**config.mk**
```make
export PLATFORM = asap7
export DESIGN_NAME = pulse_req_gen_flat
export DESIGN_NICKNAME = d
export VERILOG_FILES = /design/src/rtl/pulse_req_gen_if.sv /design/src/rtl/pulse_req_gen.sv /design/src/flat_wrapper.sv
export SDC_FILE = /design/constraint.sdc
export NUM_CORES = 1
export LEC_CHECK = 0
export BUFFER_PORTS_ARGS = -buffer_cell BUFx4_ASAP7_75t_R
export CAP_MARGIN = 10
export CORE_AREA = 1 1 5.1 5.3
export CORNER = BC
export CTS_BUF_LIST = BUFx4_ASAP7_75t_R BUFx8_ASAP7_75t_R BUFx16f_ASAP7_75t_R
export CTS_CLUSTER_SIZE = 8
export DETAILED_ROUTE_END_ITERATION = 7
export DIE_AREA = 0 0 6.1 6.3
export PLACE_DENSITY_LB_ADDON = 0.3
export SYNTH_ARGS = -nofsm -noshare
export SYNTH_HDL_FRONTEND = slang
export SYNTH_SLANG_ARGS = --single-unit
```
**constraint.sdc**
```tcl
# times in ps, capacitances in fF
create_clock -name src_clk -period 410 [get_ports src_clk]
set_clock_uncertainty 15 [all_clocks]
set_input_delay 82 -clock src_clk [delete_from_list [all_inputs] [get_ports src_clk]]
set_output_delay 82 -clock src_clk [all_outputs]
set_load 0.5 [all_outputs]
```
**src/rtl/pulse_req_gen_if.sv**
```systemverilog
// ---------------------------------------------------------------------------
// pulse_req_gen_if
//   Request/acknowledge bundle between the pulse request generator and its
//   environment (the source-side event producer and the destination
//   synchroniser that returns the toggle).
//
// Parameters
//   CNT_W        width of src_pending; must match the generator's CNT_W
//
// Signals
//   src_pulse    single-cycle event request (src_clk domain)
//   ack_toggle   returned toggle from the destination domain (asynchronous)
//   src_toggle   registered request toggle towards the destination
//   src_busy     request outstanding or events pending
//   src_pending  queued events not yet launched
//   src_overflow one-cycle pulse when an event was dropped
//   src_timeout  sticky acknowledge-timeout flag
//
// Modports
//   master       the generator side (drives the toggle and the status)
//   slave        the environment side (drives pulse and returned toggle)
// ---------------------------------------------------------------------------
interface pulse_req_gen_if #(
    parameter int CNT_W = 4
);
    logic             src_pulse;
    logic             ack_toggle;
    logic             src_toggle;
    logic             src_busy;
    logic [CNT_W-1:0] src_pending;
    logic             src_overflow;
    logic             src_timeout;

    modport master (
        input  src_pulse,
        input  ack_toggle,
        output src_toggle,
        output src_busy,
        output src_pending,
        output src_overflow,
        output src_timeout
    );

    modport slave (
        output src_pulse,
        output ack_toggle,
        input  src_toggle,
        input  src_busy,
        input  src_pending,
        input  src_overflow,
        input  src_timeout
    );
endinterface

```
**src/rtl/pulse_req_gen.sv**
```systemverilog
// ---------------------------------------------------------------------------
// pulse_req_gen
//   Source side of a toggle-based pulse synchroniser. Each src_pulse event
//   becomes one inversion of src_toggle; a new inversion is only launched
//   once the destination has echoed the previous one back on ack_toggle, so
//   no toggle can be lost downstream. Events arriving while a request is in
//   flight are queued in a saturating counter and launched back to back as
//   acknowledges return.
//
// Parameters
//   DEPTH    synchroniser flops on ack_toggle (2..4)
//   CNT_W    pending-event counter width (1..8)
//   TIMEOUT  WAIT_ACK cycles before src_timeout sets (2..65535)
//
// Ports
//   src_clk  source-domain clock
//   src_rst  asynchronous active-high reset (deassertion synchronised
//            outside this block)
//   bus      pulse_req_gen_if.master: src_pulse, ack_toggle in;
//            src_toggle, src_busy, src_pending, src_overflow, src_timeout out
//
// Configuration
//   PULSE_REQ_GEN_TIMEOUT_EN  when defined, a 16-bit acknowledge watchdog
//            drives the sticky src_timeout flag; otherwise src_timeout is 0.
// ---------------------------------------------------------------------------
module pulse_req_gen #(
    parameter int DEPTH   = 2,
    parameter int CNT_W   = 4,
    parameter int TIMEOUT = 1024
) (
    input  logic               src_clk,
    input  logic               src_rst,
    pulse_req_gen_if.master    bus
);

    typedef enum logic {
        IDLE     = 1'b0,
        WAIT_ACK = 1'b1
    } state_t;

    localparam logic [CNT_W-1:0] PEND_MAX = '1;

    state_t           state;
    logic [DEPTH-1:0] ack_sync;
    logic             ack_s;
    logic             toggle_q;
    logic [CNT_W-1:0] pending_q;
    logic             overflow_q;
    logic             timeout_q;

    logic             match;
    logic             launch;

    // Only the last synchroniser flop is ever looked at.
    assign ack_s  = ack_sync[DEPTH-1];
    assign match  = (ack_s == toggle_q);

    // A launch needs something to send and a free channel: either idle, or
    // the previous toggle has just come back.
    assign launch = (bus.src_pulse || (pending_q != '0)) &&
                    ((state == IDLE) || match);

    always_ff @(posedge src_clk or posedge src_rst) begin
        if (src_rst) begin
            ack_sync   <= '0;
            state      <= IDLE;
            toggle_q   <= 1'b0;
            pending_q  <= '0;
            overflow_q <= 1'b0;
        end else begin
            // NOTE: non-blocking assignments throughout, so every decision
            // below uses the register values from before this edge.
            ack_sync   <= {ack_sync[DEPTH-2:0], bus.ack_toggle};
            overflow_q <= 1'b0;

            if (launch) begin
                toggle_q <= ~toggle_q;
            end

            case (state)
                IDLE: begin
                    // A stale mismatch in IDLE is deliberately ignored.
                    if (launch) begin
                        state <= WAIT_ACK;
                    end
                end
                WAIT_ACK: begin
                    if (match && !launch) begin
                        state <= IDLE;
                    end
                end
                default: state <= IDLE;
            endcase

            // A pulse coinciding with a launch nets to zero: either it is the
            // event being launched, or it replaces the pending one consumed.
            if (bus.src_pulse && !launch) begin
                if (pending_q == PEND_MAX) begin
                    overflow_q <= 1'b1;
                end else begin
                    pending_q <= pending_q + 1'b1;
                end
            end else if (!bus.src_pulse && launch) begin
                pending_q <= pending_q - 1'b1;
            end
        end
    end

`ifdef PULSE_REQ_GEN_TIMEOUT_EN
    localparam logic [15:0] TIMEOUT_LAST = 16'(TIMEOUT - 1);

    logic [15:0] wait_cnt;

    // Watchdog counts unanswered WAIT_ACK cycles; it only raises a flag and
    // never steers the FSM.
    always_ff @(posedge src_clk or posedge src_rst) begin
        if (src_rst) begin
            wait_cnt  <= '0;
            timeout_q <= 1'b0;
        end else if (launch) begin
            wait_cnt <= '0;
        end else if ((state == WAIT_ACK) && !match) begin
            if (wait_cnt != 16'hFFFF) begin
                wait_cnt <= wait_cnt + 16'd1;
            end
            if (wait_cnt == TIMEOUT_LAST) begin
                timeout_q <= 1'b1;
            end
        end
    end
`else
    assign timeout_q = 1'b0;
`endif

    assign bus.src_toggle   = toggle_q;
    assign bus.src_busy     = (state == WAIT_ACK) || (pending_q != '0);
    assign bus.src_pending  = pending_q;
    assign bus.src_overflow = overflow_q;
    assign bus.src_timeout  = timeout_q;

endmodule

```
**src/flat_wrapper.sv**
```systemverilog
// flat-port wrapper written by rule: the top's interface ports become plain ports
module pulse_req_gen_flat 
#(
    parameter int DEPTH   = 2,
    parameter int CNT_W   = 4,
    parameter int TIMEOUT = 1024
)
  (src_clk, src_rst, bus_src_pulse, bus_ack_toggle, bus_src_toggle, bus_src_busy, bus_src_pending, bus_src_overflow, bus_src_timeout);
  pulse_req_gen_if #(.CNT_W(CNT_W)) bus_i ();
  input  logic src_clk;
  input  logic src_rst;
  input wire logic [$bits(bus_i.src_pulse)-1:0] bus_src_pulse;
  input wire logic [$bits(bus_i.ack_toggle)-1:0] bus_ack_toggle;
  output wire logic [$bits(bus_i.src_toggle)-1:0] bus_src_toggle;
  output wire logic [$bits(bus_i.src_busy)-1:0] bus_src_busy;
  output wire logic [$bits(bus_i.src_pending)-1:0] bus_src_pending;
  output wire logic [$bits(bus_i.src_overflow)-1:0] bus_src_overflow;
  output wire logic [$bits(bus_i.src_timeout)-1:0] bus_src_timeout;
  assign bus_i.src_pulse = bus_src_pulse;
  assign bus_i.ack_toggle = bus_ack_toggle;
  assign bus_src_toggle = bus_i.src_toggle;
  assign bus_src_busy = bus_i.src_busy;
  assign bus_src_pending = bus_i.src_pending;
  assign bus_src_overflow = bus_i.src_overflow;
  assign bus_src_timeout = bus_i.src_timeout;
  pulse_req_gen #(.DEPTH(DEPTH), .CNT_W(CNT_W), .TIMEOUT(TIMEOUT)) u_core (.src_clk(src_clk), .src_rst(src_rst), .bus(bus_i));
endmodule
```
==> flow_summary.toml, run 1 <==
[clock_tree]
cts_tree = "done"
cts_sinks = 9
htreeDepth = 1
post-cts-setup-buffer-count = 0
clk_pin_slew_ps = 10
cts_resized = 0
cts_max_path_buffers = 2
hold_buffers = 0
cts_root_buf = "BUFx4"
cts_buffers = 3
clk_latency_ps = 35

[worst_setup_path]
r2r-end = "u_core.bus.src_pending[2]$_DFFE_PP0P_"
crit_path_max_fanout = 5
critPathArrivalTime_ps = 155
reg2reg_from = "u_core.bus.src_toggle$_DFFE_PP0P_"
critPathTopFamily = "flip-flops"
cp_cell_sequence = "AND4x2 > NAND2x1 > BUFx4"
cpPeakStageDelay_ps = 56
startpoint_type = "register"
worstPathRequired_ps = 313
cp_num_buf_inv = 1
reg2reg_depth = 7
r2r_slack_ps = 189
path_class = "register to primary output"
critical_path.slowest_cell = "DFFASRHQNx1"
critPathCaptureType = "primary output"

[placement]
routabilityCongestion = 0.4639
io_buffers = 10
hpwl_um = 89.40

[synth]
synth_top_cells_by_area = "DFFASRHQNx1 (48%), INVx1 (7.3%), XNOR2x1 (4.9%), FAx1 (2.8%), OA21x2 (2.8%)"
post_synth_num_cell_types = 24
netlist_area_um2 = 7.173
syn_avg_cell_area_um2 = 0.1435
yosys.area.top_type = "DFFASRHQNx1"
yosys-top-cells-count = "INVx1 (12), DFFASRHQNx1 (9)"
synth-seq-cells = 9
yosysTopAreaCellShare = 0.4756
async_reset_ff_frac = 1.000
yosysWarnings = 1
ys_seq_area_frac = 0.4756
synth_cells = 50
post-synth-top-count-cell = "INVx1"
synth_flop_cell = "DFFASRHQNx1"

[layout]
fin_util = 0.5902
syn_to_final_growth_pct = 34.97
fillers = 101
multi_input_area_um2 = 3.003
regArea_um2 = 3.412
nets = 76
n_antenna_cell = 0
drive_gt1_frac = 0.3000

[global_route]
overflow = 0
grt_pass1_vias = 443
grt_pass1_wl_um = 193
grt_max_degree = 10
grt.total_usage = 0.04073

[die]
die-area_um2 = 38.43
start_util = 0.4373
ios = 12
row_count = 15
die_w_um = 6.100
die_h_um = 6.300
coreArea_um2 = 16.40

[routing]
vias_per_cell = 4.610
drc = 0
dr.pass1.iters = 2
vias = 461
antenna_left = 0
drt_iter0_markers = 11
wl_per_cell_um = 1.080
drt_wl_total_um = 108

[sta]
worst_pin_slew_ps = 54.89
finalSetupViolations = 0
drv_slew = 0
maxSlewHeadroom = 0.8285
hold_violations = 0
fin_crit_ps = 252.3
rsz0062_at_grt = "false"
period_share = 0.6153
tns_ps = 0
max_freq_mhz = 3964

[power_and_ir_drop]
power.density_nw_per_um2 = 19730
power_leakage_nw = 4.956
vdd.ir_drop.worst_mv = 3.255
report.power.total_mw = 0.1910

[status]
status = "finished clean"

[hold_path]
hold_start = "u_core.ack_sync[0]$_DFF_PP0_"
holdPathStages = 1
min_to = "u_core.ack_sync[1]$_DFF_PP0_"
min_path_type = "register to register"

[run]
maxCapViolCount = 0
logic make-up after synthesis:
family                   share of synthesized area
buffers and inverters                      0.09350
AND/OR/NAND/NOR                             0.1809
flip-flops                                  0.4756
AO/OA/AOI/OAI                               0.1138
XOR/XNOR                                   0.09553
other                                      0.01220
adder cells (fa/ha/maj)                    0.02846
sequential cells by signal (all words and copies together) (netlist names):
signal / flops
u_core.bus.src_overflow: 1
u_core.bus.src_toggle: 1
u_core.bus.src_pending: 4
u_core.state: 1
u_core.ack_sync: 2
how the worst max path moves through the flow:
| stage | slack [ps] | start | cells after the start | endpoint |
|---|---|---|---|---|
| 3_5_place_dp | 168 | bus_src_pulse | 7 | u_core.bus.src_pending[2]$_DFFE_PP0P_ |
| 6_report | 158 | u_core.bus.src_pending[0]$_DFFE_PP0P_ | 3 | bus_src_busy |
| 4_1_cts | 158 | u_core.bus.src_pending[0]$_DFFE_PP0P_ | 3 | bus_src_busy |
| 5_1_grt | 155 | u_core.bus.src_pending[0]$_DFFE_PP0P_ | 3 | bus_src_busy |
| 3_3_place_gp | 167 | bus_src_pulse | 7 | u_core.bus.src_pending[2]$_DFFE_PP0P_ |
| 2_1_floorplan | 173 | bus_src_pulse | 7 | u_core.bus.src_pending[2]$_DFFE_PP0P_ |
area by class of cell:
type / instances / area share
clock buffers: 4 / 0.04217
repair buffers: 10 / 0.1054
multi-input cells: 25 / 0.3102
well taps: 30 / 0.09036
inverters: 12 / 0.05422
flip-flops and latches: 9 / 0.3524
tie cells: 10 / 0.04518
where the power goes:
| group | total [mW] | leakage [nW] | switching, mW | internal (mW) |
|---|---|---|---|---|
| clock | 0.0345 | 0.304 | 0.0114 | 0.0231 |
| combinational | 0.0968 | 3.57 | 0.0409 | 0.0558 |
| sequential | 0.0597 | 1.08 | 0.0134 | 0.0463 |
| total | 0.191 | 4.96 | 0.0657 | 0.125 |
metal layers:
| metal | GRT usage | wire [µm] | vias to the layer above |
|---|---|---|---|
| M3 | 0.06428 | 51 | 18 |
| M6 | 0 | 0 | 0 |
| M7 | 0 | 0 | - |
| M4 | 0.01376 | 7 | 7 |
| M5 | 0.03482 | 8 | 0 |
| M2 | 0.09186 | 41 | 259 |
| M1 | - | - | 177 |
metrics by stage:
step                std cells  area, µm²  worst slack (ps)  hold WS (ps)
floorplan                  58      7.523             173.4         15.83
finish                    100      9.681             157.7         16.59
detailed placement         96      9.273             167.8         16.43
global route              100      9.681             155.5         17.01
CTS                       100      9.681             157.7         16.67
global placement           96      9.273             167.4         15.99
cells in the final DEF (no fill, tap or decap):
cell and instances:
FAx1 1, OAI21x1 1, NAND2x1 1, OR3x1 2, DFFASRHQNx1 9, AND4x1 1, NAND3x1 1, OR2x2 2
INVx1 12, OA21x2 2, AND5x1 1, OAI22x1 1, XOR2x1 1, AND4x2 1, OR4x1 1, XNOR2x1 2
TIELOx1 1, BUFx4 14, AOI211x1 1, XNOR2x2 1, AND2x2 1, TIEHIx1 9, NOR2x1 2, AO21x1 2
Power figures use the tool's default switching activity.
==> run 2: changes to the inputs <==
--- a/config.mk
+++ b/config.mk
@@ -5,14 +5,14 @@
 export SDC_FILE = /design/constraint.sdc
 export NUM_CORES = 1
 export LEC_CHECK = 0
+export ABC_AREA = 1
 export BUFFER_PORTS_ARGS = -buffer_cell BUFx4_ASAP7_75t_R
 export CAP_MARGIN = 10
-export CORE_AREA = 1 1 5.1 5.3
+export CORE_UTILIZATION = 49
 export CORNER = BC
 export CTS_BUF_LIST = BUFx4_ASAP7_75t_R BUFx8_ASAP7_75t_R BUFx16f_ASAP7_75t_R
 export CTS_CLUSTER_SIZE = 8
 export DETAILED_ROUTE_END_ITERATION = 7
-export DIE_AREA = 0 0 6.1 6.3
 export PLACE_DENSITY_LB_ADDON = 0.3
 export SYNTH_ARGS = -nofsm -noshare
 export SYNTH_HDL_FRONTEND = slang
==> constraint.sdc (replaced) <==
# times in ps, capacitances in fF
create_clock -name src_clk -period 200 [get_ports src_clk]
set_clock_uncertainty 15 [all_clocks]
set_input_delay 40 -clock src_clk [delete_from_list [all_inputs] [get_ports src_clk]]
set_output_delay 40 -clock src_clk [all_outputs]
set_load 0.5 [all_outputs]
==> flow_summary.toml, run 2 <==
[synth]
yosysWarnings = 1
synth_cells = 63
synth_top_cells_by_area = "DFFASRHQNx1 (37%), NAND2x1 (6.6%), NAND2x2 (6.3%), NOR2x1 (5.7%), XOR2x1 (5.7%)"
yosysTopAreaCellShare = 0.3697
synthXorXnorAreaFrac = 0.07425
yosys.area.top_type = "DFFASRHQNx1"
ys_seq_area_frac = 0.3697
yosys-top-cells-count = "DFFASRHQNx1 (9), INVx1 (7), NAND2x1 (7)"
synthAdderAreaFrac = 0.02212
synth_flop_cell = "DFFASRHQNx1"
synth-seq-cells = 9
synth_comb_area_leader = "simple AND/OR/NAND/NOR gates"
netlist_area_um2 = 9.229
async_reset_ff_frac = 1.000
post_synth_num_cell_types = 24
syn_avg_cell_area_um2 = 0.1465
post-synth-top-count-cell = "DFFASRHQNx1"
synth_compound_area_frac = 0.09163
synth-simple-area-share = 0.3523

[worst_setup_path]
reg2reg_depth = 7
critPathCaptureType = "register"
path_class = "register to register"
crit_path_max_fanout = 6
critPathArrivalTime_ps = 203
r2r_slack_ps = 3
worstPathRequired_ps = 206
startpoint_type = "register"
reg2reg_from = "u_core.bus.src_toggle$_DFFE_PP0P_"
r2r-end = "u_core.bus.src_pending[3]$_DFFE_PP0P_"

[placement]
pre_cts_slack_ps = 3.155
io_buffers = 10
routabilityCongestion = 0.4646
hpwl_um = 108.6

[power_and_ir_drop]
clkPwrFrac = 0.114
p_sw_frac = 0.4241
internal_power_mw = 0.3138
power.density_nw_per_um2 = 42230
p_sw_mw = 0.2311
vdd.ir_drop.worst_mv = 11.57
combPwrFrac = 0.674
power_leakage_nw = 6.914
seqPwrFrac = 0.212

[hold_path]
hold_start = "bus_ack_toggle"
min_path_type = "input port to register"
holdPathStages = 2
min_to = "u_core.ack_sync[0]$_DFF_PP0_"

[clock_tree]
clk_latency_ps = 35
cts_tree = "done"
clk_pin_slew_ps = 11
htreeDepth = 1
cts_sinks = 9
cts_buffers = 3
cts_max_path_buffers = 2
cts_root_buf = "BUFx4"

[status]
status = "finished clean"

[routing]
antenna_left = 0
drt_iter0_markers = 1
drt_wl_total_um = 132
dr.pass1.iters = 2
vias = 588
vias_per_cell = 4.630
wl_m3_um = 68
wl_per_cell_um = 1.039
wl_m2_um = 51
m4_length_um = 9
drc = 0

[die]
row_count = 15
start_util = 0.5342
die_h_um = 6.339
die-area_um2 = 40.18
ios = 12
coreArea_um2 = 17.28
die_w_um = 6.339

[global_route]
grt.total_usage = 0.04698
grt_pass1_wl_um = 237
grt_max_degree = 10
grt_pass1_vias = 565
overflow = 0

[run]
maxCapViolCount = 0

[layout]
syn_to_final_growth_pct = 39.81
fillers = 89
largest_reg_flops = 4
drive_gt1_frac = 0.4433
final_cell_mix = "BUFx4 (12), BUFx3 (12), DFFASRHQNx1 (9), TIEHIx1 (9)"
n_antenna_cell = 0
nets = 103

[sta]
fin_crit_ps = 196.8
finalSetupViolations = 0
period_share = 0.9840
whs_ps = 5.362
setup_ws_ps = 3.195
rsz0062_at_grt = "true"
drv_slew = 0
maxSlewHeadroom = 0.8224
max_freq_mhz = 5081
hold_violations = 0
worst_pin_slew_ps = 56.83
run 2: through the flow:
step	cell area (µm²)	utilization	setup TNS (ps)	power (mW)	cells
floorplan	9.579	-	0	0.3673	71
global placement	12.01	0.6954	0	0.4565	117
detailed placement	12.01	0.6954	0	0.4584	117
CTS	12.54	0.7257	0	0.5284	123
global route	12.90	0.7468	-5.389	0.5651	127
finish	12.90	0.7468	0	0.5449	127
run 2: power groups by stage:
stage	logic, mW	registers [mW]	clock network, mW
floorplan	0.239	0.128	0
global placement	0.335	0.122	0
detailed placement	0.336	0.123	0
CTS	0.349	0.117	0.0633
global route	0.382	0.117	0.0661
finish	0.367	0.116	0.0623
run 2: timing repair:
item | in CTS | in global routing
setup buffers | 1 | 4
gates resized for setup | 0 | 1
pin swaps | 0 | 6
endpoints found under the hold margin | 1 | 0
setup endpoints to repair | 1 | 4
hold buffers | 1 | 0
run 2: worst max-delay path, stage by stage (launching register included):
cell	delay [ps]
DFFASRHQNx1	52
AOI21x1	27
NAND2x2	14
NOR2x1	15
NAND3x1	12
NAND2x2	20
NOR3x1	17
NOR2x2	8
run 2: how the worst max path moves through the flow:
stage / startpoint / to
after global routing: u_core.bus.src_toggle$_DFFE_PP0P_ / u_core.bus.src_pending[2]$_DFFE_PP0P_
final: u_core.bus.src_toggle$_DFFE_PP0P_ / u_core.bus.src_pending[3]$_DFFE_PP0P_
after detailed placement: u_core.bus.src_toggle$_DFFE_PP0P_ / u_core.bus.src_pending[2]$_DFFE_PP0P_
after CTS: u_core.bus.src_pending[1]$_DFFE_PP0P_ / bus_src_busy
after floorplan: u_core.bus.src_toggle$_DFFE_PP0P_ / u_core.bus.src_pending[2]$_DFFE_PP0P_
after global placement: u_core.bus.src_toggle$_DFFE_PP0P_ / u_core.bus.src_pending[2]$_DFFE_PP0P_
run 2: logic make-up after synthesis:
family                   Yosys count
AO/OA/AOI/OAI                      7
buffers and inverters             14
adder cells (fa/ha/maj)            1
AND/OR/NAND/NOR                   26
other                              2
XOR/XNOR                           4
flip-flops                         9
run 2: final cells by class:
type | count | area (µm²) | area share
multi-input cells | 38 | 4.986 | 0.3864
clock inverters | 1 | 0.05832 | 0.004520
clock buffers | 3 | 0.3062 | 0.02373
well taps | 30 | 0.8748 | 0.06780
repair buffers | 23 | 2.158 | 0.1672
flip-flops and latches | 9 | 3.412 | 0.2644
tie cells | 10 | 0.4374 | 0.03390
inverters | 13 | 0.6707 | 0.05198
run 2: routing by layer:
layer	GRT usage	vias up	part of all wire
M5	0.02107	0	0.023
M4	0.02165	7	0.068
M2	0.09850	327	0.39
M1	-	236	-
M7	0	-	0
M6	0	0	0
M3	0.08991	18	0.52
==> run 3: changes to the inputs <==
--- a/config.mk
+++ b/config.mk
@@ -5,14 +5,14 @@
 export SDC_FILE = /design/constraint.sdc
 export NUM_CORES = 1
 export LEC_CHECK = 0
-export ABC_AREA = 1
 export BUFFER_PORTS_ARGS = -buffer_cell BUFx4_ASAP7_75t_R
 export CAP_MARGIN = 10
-export CORE_UTILIZATION = 49
+export CORE_AREA = 1 1 5.1 5.3
 export CORNER = BC
 export CTS_BUF_LIST = BUFx4_ASAP7_75t_R BUFx8_ASAP7_75t_R BUFx16f_ASAP7_75t_R
 export CTS_CLUSTER_SIZE = 8
 export DETAILED_ROUTE_END_ITERATION = 7
+export DIE_AREA = 0 0 6.1 6.3
 export PLACE_DENSITY_LB_ADDON = 0.3
 export SYNTH_ARGS = -nofsm -noshare
 export SYNTH_HDL_FRONTEND = slang
==> flow_summary.toml, run 3 (synthesized netlist as in run 1, its figures left out) <==
[sta]
tns_ps = -4.135
drv_slew = 0
rsz0062_at_grt = "true"
period_share = 1.021
setup_ws_ps = -4.135
max_freq_mhz = 4899
whs_ps = 5.888
fin_crit_ps = 204.1
hold_violations = 0
maxSlewHeadroom = 0.8341
finalSetupViolations = 1
worst_pin_slew_ps = 53.08

[layout]
fillers = 88
fin_cells = 109
nets = 85
n_antenna_cell = 0
multi_input_area_um2 = 3.003
syn_to_final_growth_pct = 45.94
drive_gt1_frac = 0.3797
regArea_um2 = 3.412
final_cell_mix = "BUFx4 (13), INVx1 (12), DFFASRHQNx1 (9), TIEHIx1 (9), BUFx3 (8)"
final_common_cell = "BUFx4"
largest_reg_flops = 4

[power_and_ir_drop]
combPwrFrac = 0.552
clkPwrFrac = 0.169
power.density_nw_per_um2 = 39950
internal_power_mw = 0.2780
seqPwrFrac = 0.279
power_leakage_nw = 5.722
p_sw_mw = 0.1402
vdd.ir_drop.worst_mv = 6.702
p_sw_frac = 0.3353

[worst_setup_path]
crit_cells = 7
cpPeakStageDelay_ps = 46
critPathCaptureType = "register"
startpoint_type = "register"
cp_num_buf_inv = 1
critical_path.slowest_cell = "DFFASRHQNx1"
cp_cell_sequence = "XOR2x1 > NAND3x1 > FAx1 > INVx1 > AND5x1 > AO21x1 > XNOR2x1"
path_class = "register to register"
worstPathRequired_ps = 206
r2r_slack_ps = -4
crit_path_max_fanout = 2
critPathTopFamily = "flip-flops"
reg2reg_depth = 7
critPathArrivalTime_ps = 210

[die]
row_count = 15
die_w_um = 6.100
coreArea_um2 = 16.40
ios = 12
die_h_um = 6.300
die-area_um2 = 38.43
start_util = 0.4373

[hold_path]
holdPathStages = 2
min_path_type = "input port to register"

[global_route]
overflow = 0
grt_pass1_vias = 457
grt.total_usage = 0.04229
grt_pass1_wl_um = 198
grt_max_degree = 10

[routing]
drt_iter0_markers = 5
dr.pass1.iters = 2
drt_wl_total_um = 107
vias_per_cell = 4.587
antenna_left = 0
wl_per_cell_um = 0.9817
drc = 0
vias = 500

[run]
maxCapViolCount = 0

[clock_tree]
htreeDepth = 1
clk_latency_ps = 35
cts_sinks = 9
cts_tree = "done"
cts_buffers = 3
cts_root_buf = "BUFx4"
cts_max_path_buffers = 2
clk_pin_slew_ps = 10

[placement]
dpl.cell_count = 100
pre_cts_slack_ps = -7.215
io_buffers = 10
routabilityCongestion = 0.4650
hpwl_um = 88.80

[status]
status = "complete, but fails checks"
violations = "setup timing"
-- run 3: changes by cell type in the layout (fill, tap and decap cells not counted), sizes merged, moves of 3 or more --
| cell | change |
|---|---|
| NOR2 | -6 |
| XNOR2 | +3 |
| NAND2 | -10 |
| BUF | -3 |
| AOI21 | -3 |
| XOR2 | -3 |
-- run 3: path summary, 6_finish.rpt --
check / startpoint / endpoint
min reg2reg: u_core.ack_sync[0]$_DFF_PP0_ / u_core.ack_sync[1]$_DFF_PP0_
max in group asynchronous: src_rst / u_core.bus.src_pending[0]$_DFFE_PP0P_
min: bus_ack_toggle / u_core.ack_sync[0]$_DFF_PP0_
max reg2reg: u_core.bus.src_toggle$_DFFE_PP0P_ / u_core.bus.src_pending[2]$_DFFE_PP0P_
min in group asynchronous: src_rst / u_core.ack_sync[1]$_DFF_PP0_
max: u_core.bus.src_toggle$_DFFE_PP0P_ / u_core.bus.src_pending[2]$_DFFE_PP0P_
-- run 3: final cells by class --
| type | instances | share of cell area |
|---|---|---|
| tie cells | 10 | 0.04178 |
| well taps | 30 | 0.08357 |
| repair buffers | 19 | 0.1727 |
| flip-flops and latches | 9 | 0.3259 |
| inverters | 12 | 0.05014 |
| clock buffers | 4 | 0.03900 |
| multi-input cells | 25 | 0.2869 |
-- run 3: what timing repair did --
item / CTS / global route
setup buffers: 2 / 2
endpoints found under the setup margin: 2 / 2
hold buffers: 1 / 0
resized for setup: 1 / 0
pin swaps: 1 / 2
endpoints found under the hold margin: 1 / 0
-- run 3: metal layers --
layer	up-vias	routed length, µm	GRT usage
M3	26	50	0.07160
M4	11	8	0.01606
M6	0	0	0
M2	267	39	0.08882
M7	-	0	0
M5	0	8	0.03482
M1	196	-	-
-- run 3: power by group through the flow --
stage          registers, mW  clock network [mW]  logic (mW)
3_5_place_dp           0.118                   0       0.217
6_report               0.117              0.0708       0.231
5_1_grt                0.119              0.0739       0.242
4_1_cts                0.117              0.0708       0.223
2_1_floorplan          0.121                   0       0.154
3_3_place_gp           0.117                   0       0.217
-- run 3: through the flow --
stage / cell area, µm² / power, mW / util
floorplan: 7.523 / 0.2745 / -
global placement: 9.623 / 0.3345 / 0.5867
global route: 10.47 / 0.4345 / 0.6382
detailed placement: 9.623 / 0.3355 / 0.5867
CTS: 10.29 / 0.4106 / 0.6276
finish: 10.47 / 0.4182 / 0.6382
